==> config.mk <==
export PLATFORM = ihp-sg13g2
export DESIGN_NAME = ucomb_arbiter
export DESIGN_NICKNAME = d
export VERILOG_FILES = /design/src/rtl/ucomb_arbiter.sv
export SDC_FILE = /design/constraint.sdc
export NUM_CORES = 1
export LEC_CHECK = 0
export ABC_AREA = 1
export BUFFER_PORTS_ARGS = -buffer_cell sg13g2_buf_1
export CORE_MARGIN = 20
export CORE_UTILIZATION = 30
export DETAILED_ROUTE_END_ITERATION = 16
export GPL_TIMING_DRIVEN = 0
export HOLD_SLACK_MARGIN = 0.1
export PLACE_DENSITY = 0.54
export SETUP_SLACK_MARGIN = 0.15
export SKIP_LAST_GASP = 1
export SYNTH_ARGS = -nofsm -noshare
export SYNTH_HDL_FRONTEND = slang
export SYNTH_SLANG_ARGS = --single-unit
==> constraint.sdc <==
create_clock -name clk -period 1.7 [get_ports clk]
set_input_delay 0.255 -clock clk [delete_from_list [all_inputs] [get_ports clk]]
set_output_delay 0.255 -clock clk [all_outputs]
set_load 0.03 [all_outputs]
==> src/rtl/ucomb_arbiter.sv <==
// ----------------------------------------------------------------------------
// ucomb_arbiter
//
// Shares one combinational gate block among NREQ requesters. A requester is
// picked by round-robin, its 27-bit vector is held on ucomb_in for SETTLE
// cycles, and the gate's 6-bit result is then captured and returned with
// the requester's index. Only one transaction is in flight at a time.
//
// Ports
//   clk        single clock, rising edge
//   rst        asynchronous, active-high reset
//   req_valid  [NREQ-1:0]     per-requester request pending
//   req_in     [NREQ*27-1:0]  requester i vector in bits [27i+26:27i]
//   req_ready  [NREQ-1:0]     one-hot accept pulse (grant cycle only)
//   ucomb_in   [26:0]         held vector driven to the shared gate block
//   ucomb_out  [5:0]          result returned by the shared gate block
//   rsp_valid  response available
//   rsp_ready  consumer accepts the response
//   rsp_id     [1:0]          requester the response belongs to
//   rsp_data   [5:0]          sampled gate result
//   busy       high in DRIVE and RESP
// ----------------------------------------------------------------------------
module ucomb_arbiter #(
   parameter int SETTLE = 2,   // 1..15
   parameter int NREQ   = 4    // fixed at 4
) (
   input  logic                 clk,
   input  logic                 rst,
   input  logic [NREQ-1:0]      req_valid,
   input  logic [NREQ*27-1:0]   req_in,
   output logic [NREQ-1:0]      req_ready,
   output logic [26:0]          ucomb_in,
   input  logic [5:0]           ucomb_out,
   output logic                 rsp_valid,
   input  logic                 rsp_ready,
   output logic [1:0]           rsp_id,
   output logic [5:0]           rsp_data,
   output logic                 busy
);

   localparam int DW = 27;
   localparam int IW = $clog2(NREQ);
   localparam int CW = 4;

   typedef enum logic [1:0] {IDLE, DRIVE, RESP} state_t;

   state_t           state;
   logic [IW-1:0]    ptr;
   logic [CW-1:0]    cnt;
   logic             hold_off;   // blocks a grant in the first IDLE cycle after RESP

   // Per-requester vector slices
   logic [DW-1:0]    req_vec [NREQ];

   genvar gi;
   generate
      for (gi = 0; gi < NREQ; gi++) begin : g_slice
         assign req_vec[gi] = req_in[gi*DW +: DW];
      end
   endgenerate

   // Round-robin search starting at ptr. NREQ is a power of two, so the
   // IW-bit add wraps modulo NREQ on its own.
   logic [IW-1:0]    gnt_idx;
   logic [IW-1:0]    scan_idx;
   logic             gnt_hit;

   always_comb begin
      gnt_hit  = 1'b0;
      gnt_idx  = '0;
      scan_idx = '0;
      for (int k = 0; k < NREQ; k++) begin
         scan_idx = ptr + IW'(k);
         if (!gnt_hit && req_valid[scan_idx]) begin
            gnt_hit = 1'b1;
            gnt_idx = scan_idx;
         end
      end
   end

   // req_ready has to be visible in the same cycle the FSM sits in IDLE so
   // the requester sees its acceptance while it still holds req_valid; it is
   // therefore decoded from registered state rather than registered itself.
   // rst gates it so nothing is offered while reset is held.
   logic grant;
   assign grant     = (state == IDLE) && !hold_off && gnt_hit && !rst;
   assign req_ready = grant ? (NREQ'(1) << gnt_idx) : '0;
   assign busy      = (state != IDLE);

   always_ff @(posedge clk or posedge rst) begin
      if (rst) begin
         state     <= IDLE;
         ptr       <= '0;
         cnt       <= '0;
         hold_off  <= 1'b0;
         ucomb_in  <= '0;
         rsp_valid <= 1'b0;
         rsp_id    <= '0;
         rsp_data  <= '0;
      end else begin
         case (state)
            IDLE: begin
               hold_off <= 1'b0;
               if (grant) begin
                  ucomb_in <= req_vec[gnt_idx];
                  rsp_id   <= gnt_idx;
                  ptr      <= gnt_idx + IW'(1);
                  cnt      <= CW'(SETTLE - 1);
                  state    <= DRIVE;
               end
            end
            DRIVE: begin
               // ucomb_in is left untouched here so the gate sees a stable input
               if (cnt == '0) begin
                  rsp_data  <= ucomb_out;
                  rsp_valid <= 1'b1;
                  state     <= RESP;
               end else begin
                  cnt <= cnt - CW'(1);
               end
            end
            RESP: begin
               if (rsp_ready) begin
                  rsp_valid <= 1'b0;
                  hold_off  <= 1'b1;
                  state     <= IDLE;
               end
            end
            default: state <= IDLE;
         endcase
      end
   end

endmodule
Word level (Yosys, flattened, before mapping)
Cells that the tools add are included. W data, S select, Z words.

Word-level logic and storage cells: 81. Bits in registers: 45.

Equal/unequal tests: 6. Muxes and demuxes: 32. Bitwise gates (word level): 1. Add/sub/neg operators: 5. Reduce and logical (&&, ||, !) cells: 23. $lt $le $gt $ge: 5. Shift-type cells: 1.

Operator list (count): $bmux W27 S2 (1); $mux W27 (2); $mux W2 (7); $lt A2 B3 Y1 const B (4); $mux W4 (3); $mux W1 (11); $reduce_and A3 Y1 (3); $bmux W1 S2 (4); $ne A2 B2 Y1 const B (4); $pmux W4 S2 (1); $reduce_bool A2 Y1 (4); $logic_and A1 B1 Y1 (6); $pmux W2 S3 (1); $reduce_and A2 Y1 (3); $logic_not A1 Y1 (5); $add A2 B1 Y2 const B (2); $add A2 B2 Y2 const B (2); $logic_not A4 Y1 (1); $pmux W1 S2 (2); $shl A1 B2 Y4 const A (1); $sub A4 B1 Y4 const B (1); $ge A3 B3 Y1 const B (1); $not A2 Y3 (1); $eq A2 B1 Y1 const B (1); 2 further kinds (2).

Depth between registers and ports, before layout
Gate-level depths: netlist of the first run.

Depth in word-level cells: 16. Mapped depth: 14. Gate-level depth less buffers: 13.

Worst setup path after synthesis of the first run
Ideal clock, no wire load.

Path type: flip-flop to output port. From: register ptr[0]. To: output port req_ready[1]. Slack: 0.196 ns. Path buffers: 2. Arrival: 1.249 ns. Stages on the path, launching flop included: 10. Cell sequence: dfrbpq_1 > buf_8 > xnor2_1 > nor2_1 > o21ai_1 > nand3_1 > buf_4 > nor2_2 > inv_1 > nor2_1.

Longest elaborated chain between the ends: 15.

Ends and longest elaborated chain: from (decl) (RTL line 48) `logic [IW-1:0] ptr;`; from (signal assigned) (RTL line 107) `ptr <= gnt_idx + IW'(1);`; parallel branches: the longest is 14 deep, another holds $add A2 B1 Y2; $mux W4 * (RTL line 87) `assign req_ready = grant ? (NREQ'(1) << gnt_idx) : '0;`; to (decl) (RTL line 31) `output logic [NREQ-1:0] req_ready,`.

Every way passes the cells marked *. The select of a mux whose other input is x is not followed.

Final worst setup path of the first run
From: register ptr[0]. To: output port req_ready[0].

The elaborated chain is that of the path after synthesis.

==> impl_metrics.json, run 1 <==
{
  "routed_wl_microns": 18600,
  "yosys_warnings": 1,
  "cts_sinks": 45,
  "nFillCells": 1094,
  "worstHoldStart": "rsp_ready",
  "violations": "negative setup slack",
  "start_util": 0.311,
  "fin_nets": 767,
  "grt_pass1_wl_microns": 27700,
  "r2r-end": "ucomb_in[21]",
  "grt_pass1_vias": 3776,
  "relSlewSlack": 0.897,
  "area.growth.synth_to_final_pct": 54.7,
  "die_h_microns": 173,
  "netlist_area_sq_mm": 0.00532,
  "fin_crit_sh": 1.05,
  "fmax_mhz": 560,
  "cts_buffers": 9,
  "synthesis.nets": 534,
  "crit_type": "flip-flop to primary output",
  "die_x_microns": 173,
  "hp-class": "input pin to flip-flop",
  "htreeDepth": 3,
  "drtPass1Iterations": 4,
  "clockBufferDepth": 2,
  "rows": 34,
  "synth_top_cell_area_share": 0.414,
  "layout_common_cells": "buf_1 (193), nand3_1 (78), nand2_1 (56)",
  "setup_ws_ps": -85.8,
  "grt_setup_unrepaired": "yes",
  "antenna_cells_inserted": 0,
  "clkTransAtPathRegs_ps": 50,
  "drv_cap": 0,
  "worstSetupStartpointType": "flip-flop",
  "avgSynthCellArea_sq_um": 12.9,
  "grt.total_usage": 0.0832,
  "synth_top_cell_by_area": "dfrbpq_1",
  "ant_nets": 0,
  "status": "finished, violations left",
  "mostFrequentLayoutCell": "buf_1",
  "min_period_ps": 1790,
  "drive_gt1_frac": 0.221,
  "gp_congestion": 0.618,
  "maxSlewViolCount": 0,
  "hold_buffers": 0,
  "drtIter0Drc": 103,
  "crit_start": "ptr[0]",
  "clock-root-buffer": "buf_4",
  "setup_viol": 8,
  "yosysUniqueCellTypes": 23,
  "use_metal2": 0.201,
  "vias_per_cell": 5.30,
  "dpl.cell_count": 604,
  "cp.arrival_ps": 1530,
  "antenna_found_initial": 0,
  "worstRegToRegCells": 17,
  "vias": 3432,
  "seq_area_frac_synth": 0.414,
  "n_tap_cell": 0,
  "skew_ps": 9.39,
  "cp-endpoint": "req_ready[0]",
  "die_area_sq_mm": 0.0300,
  "synth-seq-cells": 45,
  "stdcell_count": 647,
  "hpwl_microns": 15000,
  "portBuffers": 161,
  "grt_overflow_total": 0,
  "holdWs_ps": 185,
  "tritoncts": "built",
  "top_usage_layer": "Metal2",
  "drv_fanout": 0,
  "endpoint_kind": "primary output",
  "io_pins": 162,
  "worst_pin_slew_ps": 259,
  "drc": 0,
  "grt_max_degree": 9,
  "design.core.area_sq_mm": 0.0171,
  "clk_latency_ps": 240,
  "use_metal4": 0.000599,
  "crit_path_max_fanout": 7,
  "finalHoldViolations": 0,
  "routedWlPerCell_microns": 28.8,
  "cp.required_ps": 1440,
  "r2r_slack_ps": -30,
  "metal3_usage": 0.138,
  "r2r-start": "ptr[0]",
  "synth.top_cells.by_area": "dfrbpq_1 (41%), nand3_1 (13%), nand2_1 (11%)",
  "syn_inst": 413
}
-- cells by family after synthesis --
kind of cell | synth area share
flip-flops | 0.414
multiplexers | 0.0205
XOR/XNOR | 0.00546
buffers and inverters | 0.0716
AO/OA/AOI/OAI | 0.0753
AND/OR/NAND/NOR | 0.413
-- cell type report --
cell class	count	area, sq um	area share
inverter	25	147	0.0178
sequential	45	2210	0.268
timing repair buffer	222	2240	0.272
clock inverter	3	16.3	0.00198
multi-input combinational	320	3040	0.369
clock buffer	9	131	0.0159
buffer	23	452	0.0549
-- per-stage QoR --
step	area, sq um	TNS, ps	util	setup WS (ps)
floorplan	5320	0	-	196
global placement	6490	-163	0.380	-76.9
detailed placement	6710	-13080	0.393	-546
CTS	7910	-218	0.463	-67.7
global route	8230	-2740	0.482	-181
finish	8230	-317	0.482	-85.8
-- how the worst min path moves through the flow --
stage                     endpoint  slack [ps]  depth (start not counted)
after floorplan             cnt[3]         260                          2
after global placement      cnt[3]         280                          2
after detailed placement    cnt[3]         280                          2
after CTS                 state[1]         170                          2
after global routing      state[1]         160                          2
final                     state[1]         180                          2
-- worst max-delay path: stages, from the launching register on --
cell and delay (ps):
dfrbpq_2 210, buf_8 80, buf_16 70, xnor2_1 120, buf_2 110, nand2_2 30
nand2_2 50, nand2_2 40, nand3_1 90, nand2_2 80, buf_8 90, buf_16 70
nand2_2 60, nor2_2 90, buf_8 100
-- metal layers --
| layer | up-vias | wire (microns) |
|---|---|---|
| Metal1 | 1851 | - |
| Metal3 | 32 | 8630 |
| Metal2 | 1549 | 9800 |
| Metal5 | - | 0 |
| Metal4 | 0 | 175 |
-- synth_stat cells --
| cell type | number |
|---|---|
| nand2b_1 | 8 |
| nor2b_2 | 1 |
| a22oi_1 | 1 |
| o21ai_1 | 13 |
| buf_2 | 7 |
| nand2_2 | 2 |
| xnor2_1 | 1 |
| nor3_1 | 6 |
| inv_2 | 1 |
| nor2_2 | 3 |
| buf_4 | 2 |
| inv_1 | 24 |
| dfrbpq_1 | 45 |
| buf_1 | 11 |
| xor2_1 | 1 |
| nand4_1 | 1 |
| mux2_1 | 6 |
| nor2_1 | 58 |
| nor2b_1 | 32 |
| buf_8 | 3 |
| nand2_1 | 79 |
| nand3_1 | 78 |
| a21oi_1 | 30 |
-- flip-flops by register name, summed over array words and instances, names as in the netlist --
| signal | flops |
|---|---|
| rsp_data | 6 |
| rsp_valid | 1 |
| state | 2 |
| cnt | 4 |
| rsp_id | 2 |
| hold_off | 1 |
| ptr | 2 |
| ucomb_in | 27 |
-- repair_timing --
action | CTS | global route
hold endpoints to repair | 0 | 0
pin swaps | 28 | 18
gates resized for setup | 128 | 48
setup buffers | 25 | 6
setup endpoints to repair | 34 | 32
Power of run 1 is left out: the tool's default activity adds up to more than one toggle a clock period on the data nets, which glitch-free logic cannot reach.
==> run 2: changes to the inputs <==
--- a/config.mk
+++ b/config.mk
@@ -6,7 +6,7 @@
 export NUM_CORES = 1
 export LEC_CHECK = 0
 export ABC_AREA = 1
-export BUFFER_PORTS_ARGS = -buffer_cell sg13g2_buf_1
+export BUFFER_PORTS_ARGS = -buffer_cell sg13g2_buf_4
 export CORE_MARGIN = 20
 export CORE_UTILIZATION = 30
 export DETAILED_ROUTE_END_ITERATION = 16
==> impl_metrics.json, run 2 (same netlist as run 1, synthesis figures left out) <==
{
  "fmax_mhz": 560,
  "cp.required_ps": 1820,
  "drv_cap": 0,
  "antenna_found_initial": 0,
  "holdWs_ps": 184,
  "hp-class": "input pin to flip-flop",
  "setup_viol": 27,
  "clkTransAtPathRegs_ps": 50,
  "slowest_stage": "dfrbpq_2",
  "clk_latency_ps": 240,
  "grt_setup_unrepaired": "yes",
  "vias": 3516,
  "grt.total_usage": 0.0878,
  "crit_path_max_fanout": 7,
  "cp.buffers_inverters": 11,
  "drive_gt1_frac": 0.398,
  "n_tap_cell": 0,
  "setup_ws_ps": -87.2,
  "critPathMaxStageDelay_ps": 210,
  "drtPass1Iterations": 4,
  "finalHoldViolations": 0,
  "antenna_cells_inserted": 0,
  "status": "finished, violations left",
  "hold_buffers": 0,
  "drv_fanout": 0,
  "clock-root-buffer": "buf_4",
  "cp.arrival_ps": 1910,
  "die_area_sq_mm": 0.0300,
  "mostFrequentLayoutCell": "buf_4",
  "grt_pass1_vias": 3951,
  "tritoncts": "built",
  "clockBufferDepth": 2,
  "routedWlPerCell_microns": 30.4,
  "largest-register": "ucomb_in",
  "drc": 0,
  "largestRegisters": "ucomb_in (27), rsp_data (6), cnt (4)",
  "skew_ps": 7.84,
  "register_area_sq_mm": 0.00221,
  "fin_crit_sh": 1.05,
  "violations": "negative setup slack",
  "min_period_ps": 1790,
  "rows": 34,
  "die_h_microns": 173,
  "nFillCells": 1012,
  "endpoint_kind": "flip-flop",
  "pre_cts_ws_ps": -529,
  "multi_input_area_sq_mm": 0.00290,
  "worst_pin_slew_ps": 246,
  "routed_wl_microns": 19600,
  "largest_reg_flops": 27,
  "maxSlewViolCount": 0,
  "die_x_microns": 173,
  "crit_type": "flip-flop to flip-flop",
  "hpwl_microns": 16200,
  "cts_buffers": 9,
  "drtIter0Drc": 180,
  "crit_top_cell": "buf_1",
  "vias_per_cell": 5.45,
  "area.growth.synth_to_final_pct": 66.8,
  "io_pins": 162,
  "crit_chain": "buf_8 -> buf_16 -> xor2_1 -> nor2_2 -> nor2_2 -> nand3_1 -> nand3_1 -> buf_4 -> buf_16 -> nor2_2 -> inv_2 -> buf_1 -> buf_1 -> buf_1 -> buf_1 -> buf_1 -> buf_2 -> nor2b_1 -> nor3_1 -> nor2b_1",
  "start_util": 0.311,
  "fin_nets": 765,
  "worstSetupStartpointType": "flip-flop",
  "gp_congestion": 0.612,
  "grt_overflow_total": 0,
  "crit_family": "buffers and inverters",
  "grt_pass1_wl_microns": 28900,
  "design.core.area_sq_mm": 0.0171,
  "grt_max_degree": 9,
  "layout_common_cells": "buf_4 (176), nand3_1 (78), nand2_1 (73)",
  "ant_nets": 0,
  "cts_sinks": 45,
  "htreeDepth": 3,
  "relSlewSlack": 0.902,
  "utilization": 0.519,
  "portBuffers": 161
}
run 2: cell types whose count changed in the layout (fill, tap and decap cells not counted), moves of 9 or more:
cell     change
nand2_1     +17
a21oi_1      +9
nand2_2     -17
buf_1      -151
buf_4      +160
a21oi_2      -9
buf_8       -11
run 2: worst paths after layout:
kind	start	endpoint	slack, ps	depth (start not counted)
worst max-delay path	ptr[0]	ucomb_in[14]	-90	20
worst min-delay path	rsp_ready	state[1]	180	2
worst max register to register	ptr[0]	ucomb_in[14]	-90	20
worst min register to register	cnt[3]	cnt[3]	290	2
max in group asynchronous	rst	ucomb_in[24]	540	6
min in group asynchronous	rst	rsp_valid	500	4
run 2: layer usage:
metal   GRT usage  routed length (microns)
Metal2      0.208                    10000
Metal3      0.150                     9260
Metal4          0                      336
Metal5          0                        0
run 2: repair_timing:
action / 4_1_cts / 5_1_grt
gates resized for setup: 79 / 24
setup endpoints to repair: 34 / 32
pin swaps: 19 / 23
setup buffers: 27 / 1
run 2: stage by stage:
step	TNS, ps	area [sq um]	instances
6_report	-1230	8870	645
5_1_grt	-4510	8870	645
3_3_place_gp	-1060	7660	574
3_5_place_dp	-12770	7880	605
4_1_cts	-180	8680	644
2_1_floorplan	0	5320	413
run 2: worst reg2reg max path: cells and delay by family (launching register included):
kind	cells	stage delay [ps]
xor gates and xnor gates	1	140
buffers and inverters	11	770
DFF	1	210
and+or+nand+nor	8	550
run 2: final cells by class:
type	instances	area share
buffer	23	0.0370
clock buffer	9	0.0147
clock inverter	3	0.00184
inverter	25	0.0164
multi-input combinational	320	0.326
sequential	45	0.249
timing repair buffer	220	0.355
Power of run 2 is left out for the same reason.
==> run 3: changes to the inputs <==
--- a/config.mk
+++ b/config.mk
@@ -5,7 +5,6 @@
 export SDC_FILE = /design/constraint.sdc
 export NUM_CORES = 1
 export LEC_CHECK = 0
-export ABC_AREA = 1
 export BUFFER_PORTS_ARGS = -buffer_cell sg13g2_buf_4
 export CORE_MARGIN = 20
 export CORE_UTILIZATION = 30
==> impl_metrics.json, run 3 <==
{
  "status": "finished, final reports clean",
  "portBuffers": 161,
  "grt_pass1_vias": 3624,
  "htreeDepth": 3,
  "holdWs_ps": 186,
  "drtIter0Drc": 131,
  "yosysUniqueCellTypes": 29,
  "fin_tns_setup_ps": 0,
  "gp_congestion": 0.601,
  "routed_wl_microns": 18600,
  "skew_ps": 5.94,
  "synth_top_cell_by_area": "dfrbpq_1",
  "die_h_microns": 171,
  "clock-root-buffer": "buf_4",
  "syn_inst": 341,
  "start_util": 0.316,
  "setup_ws_ps": 112,
  "hpwl_microns": 15200,
  "drc": 0,
  "tritoncts": "built",
  "grt_overflow_total": 0,
  "worst_pin_slew_ps": 273,
  "crit_chain": "nand2b_2 -> a21oi_2 -> nor3_2 -> buf_1 -> buf_2 -> buf_1 -> buf_1 -> buf_1 -> buf_1 -> buf_1 -> buf_1 -> buf_1 -> buf_1 -> buf_1 -> buf_2 -> a221oi_1 -> a22oi_1",
  "setup_viol": 0,
  "crit_top_cell": "buf_1",
  "vias": 3273,
  "cp.required_ps": 1810,
  "clockBufferDepth": 2,
  "grt.total_usage": 0.0864,
  "antenna_found_initial": 0,
  "antenna_cells_inserted": 0,
  "grt_setup_unrepaired": "yes",
  "crit_type": "flip-flop to flip-flop",
  "cts_sinks": 45,
  "drv_fanout": 0,
  "avgSynthCellArea_sq_um": 15.0,
  "yosys_warnings": 1,
  "rows": 33,
  "yosysMostFrequentCell": "inv_1",
  "cp.arrival_ps": 1700,
  "leakagePower_nw": 571,
  "stdcell_count": 572,
  "largest_reg_flops": 27,
  "routedWlPerCell_microns": 32.6,
  "die_x_microns": 171,
  "slowest_stage": "dfrbpq_2",
  "largestRegisters": "ucomb_in (27), rsp_data (6), cnt (4)",
  "crit_path_max_fanout": 4,
  "synth_top_cell_area_share": 0.431,
  "grt_max_degree": 9,
  "n_tap_cell": 0,
  "pre_cts_ws_ps": 1.54,
  "finalHoldViolations": 0,
  "worstSetupStartpointType": "flip-flop",
  "area.growth.synth_to_final_pct": 60.1,
  "min_period_ps": 1590,
  "maxSlewViolCount": 0,
  "fin_nets": 692,
  "hp-class": "input pin to flip-flop",
  "synth-seq-cells": 45,
  "grt_pass1_wl_microns": 26900,
  "netlist_area_sq_mm": 0.00512,
  "dpl.cell_count": 536,
  "nFillCells": 944,
  "cts_buffers": 9,
  "power_density_mw_per_mm2": 670,
  "fin_crit_sh": 0.934,
  "critPathMaxStageDelay_ps": 200,
  "io_pins": 162,
  "drv_cap": 0,
  "drive_gt1_frac": 0.379,
  "relSlewSlack": 0.891,
  "layout_common_cells": "buf_4 (172), inv_1 (67), buf_1 (46)",
  "utilization": 0.505,
  "ant_nets": 0,
  "endpoint_kind": "flip-flop",
  "clk_latency_ps": 230,
  "design.core.area_sq_mm": 0.0162,
  "largest-register": "ucomb_in",
  "synth_commonest_cells": "inv_1 (64), dfrbpq_1 (45), o21ai_1 (43)",
  "drtPass1Iterations": 4,
  "ys.flop_type": "dfrbpq_1",
  "synthesis.nets": 462,
  "die_area_sq_mm": 0.0291,
  "synth.top_cells.by_area": "dfrbpq_1 (43%), a221oi_1 (8.2%), o21ai_1 (7.6%)",
  "seq_area_frac_synth": 0.431,
  "clkTransAtPathRegs_ps": 50,
  "fmax_mhz": 630,
  "mostFrequentLayoutCell": "buf_4",
  "ir_drop_mv": 6.52,
  "vias_per_cell": 5.72
}
-- run 3: cell types whose count changed after synthesis, moves of 28 or more --
| cell | before | now |
|---|---|---|
| a221oi_1 | 0 | 29 |
| nor2_1 | 58 | 2 |
| o21ai_1 | 13 | 43 |
| inv_1 | 24 | 64 |
| nand3_1 | 78 | 1 |
| nand2_1 | 79 | 2 |
| nor2b_1 | 32 | 4 |
-- run 3: logic make-up after synthesis --
| kind of cell | Yosys count | share of synthesized area |
|---|---|---|
| AND/OR/NAND/NOR | 64 | 0.140 |
| multiplexers | 7 | 0.0248 |
| flip-flops | 45 | 0.431 |
| AO/OA/AOI/OAI | 135 | 0.282 |
| buffers and inverters | 90 | 0.122 |
-- run 3: final timing paths --
check,from,end,slack (ps),depth (start not counted)
max in group asynchronous,rst,ucomb_in[19],850,4
hold / removal,rsp_ready,state[1],190,2
hold reg to reg,rsp_id[1],rsp_id[1],300,2
min in group asynchronous,rst,ucomb_in[7],430,3
setup reg to reg,ptr[0],ucomb_in[23],110,17
setup / recovery,ptr[0],ucomb_in[23],110,17
-- run 3: metrics by stage --
stage	total power, mW	area, sq um
5_1_grt	5.81	8200
6_report	5.49	8200
3_5_place_dp	4.90	7700
2_1_floorplan	3.70	5120
4_1_cts	5.43	8000
3_3_place_gp	4.78	7460
-- run 3: report_power, final --
| group | switching [mW] | internal [mW] |
|---|---|---|
| registers | 0.193 | 2.09 |
| clock network | 0.255 | 0.200 |
| logic | 1.47 | 1.29 |
-- run 3: area by class of cell --
class                           instances  area, sq um  share of cell area
Buffer                                 26          318              0.0387
Clock buffer                            9          131              0.0159
Clock inverter                          3         16.3             0.00199
Inverter                               64          348              0.0425
Multi-Input combinational cell        206         2290               0.280
Sequential cell                        45         2210               0.269
Timing Repair Buffer                  219         2880               0.352
-- run 3: timing repair --
action,CTS,global route
setup endpoints to repair,5,25
setup buffers,14,10
resized for setup,9,18
hold buffers,0,0
pin swaps,2,6
-- run 3: worst max-delay path, delay by kind of cell, from the launching register on --
| family | cells | cell delay [ps] |
|---|---|---|
| buffers and inverters | 12 | 780 |
| AO/OA/AOI/OAI | 3 | 290 |
| flip-flops | 1 | 200 |
| AND/OR/NAND/NOR | 2 | 180 |
-- run 3: metal layers --
metal / wire length (microns) / vias to the layer above / global-route usage / part of all wire
Metal5: 0 / - / 0 / 0
Metal1: - / 1717 / - / -
Metal3: 9140 / 71 / 0.149 / 0.49
Metal4: 472 / 0 / 0 / 0.025
Metal2: 9030 / 1485 / 0.202 / 0.48
No activity file was read; power rests on OpenSTA's default activity.
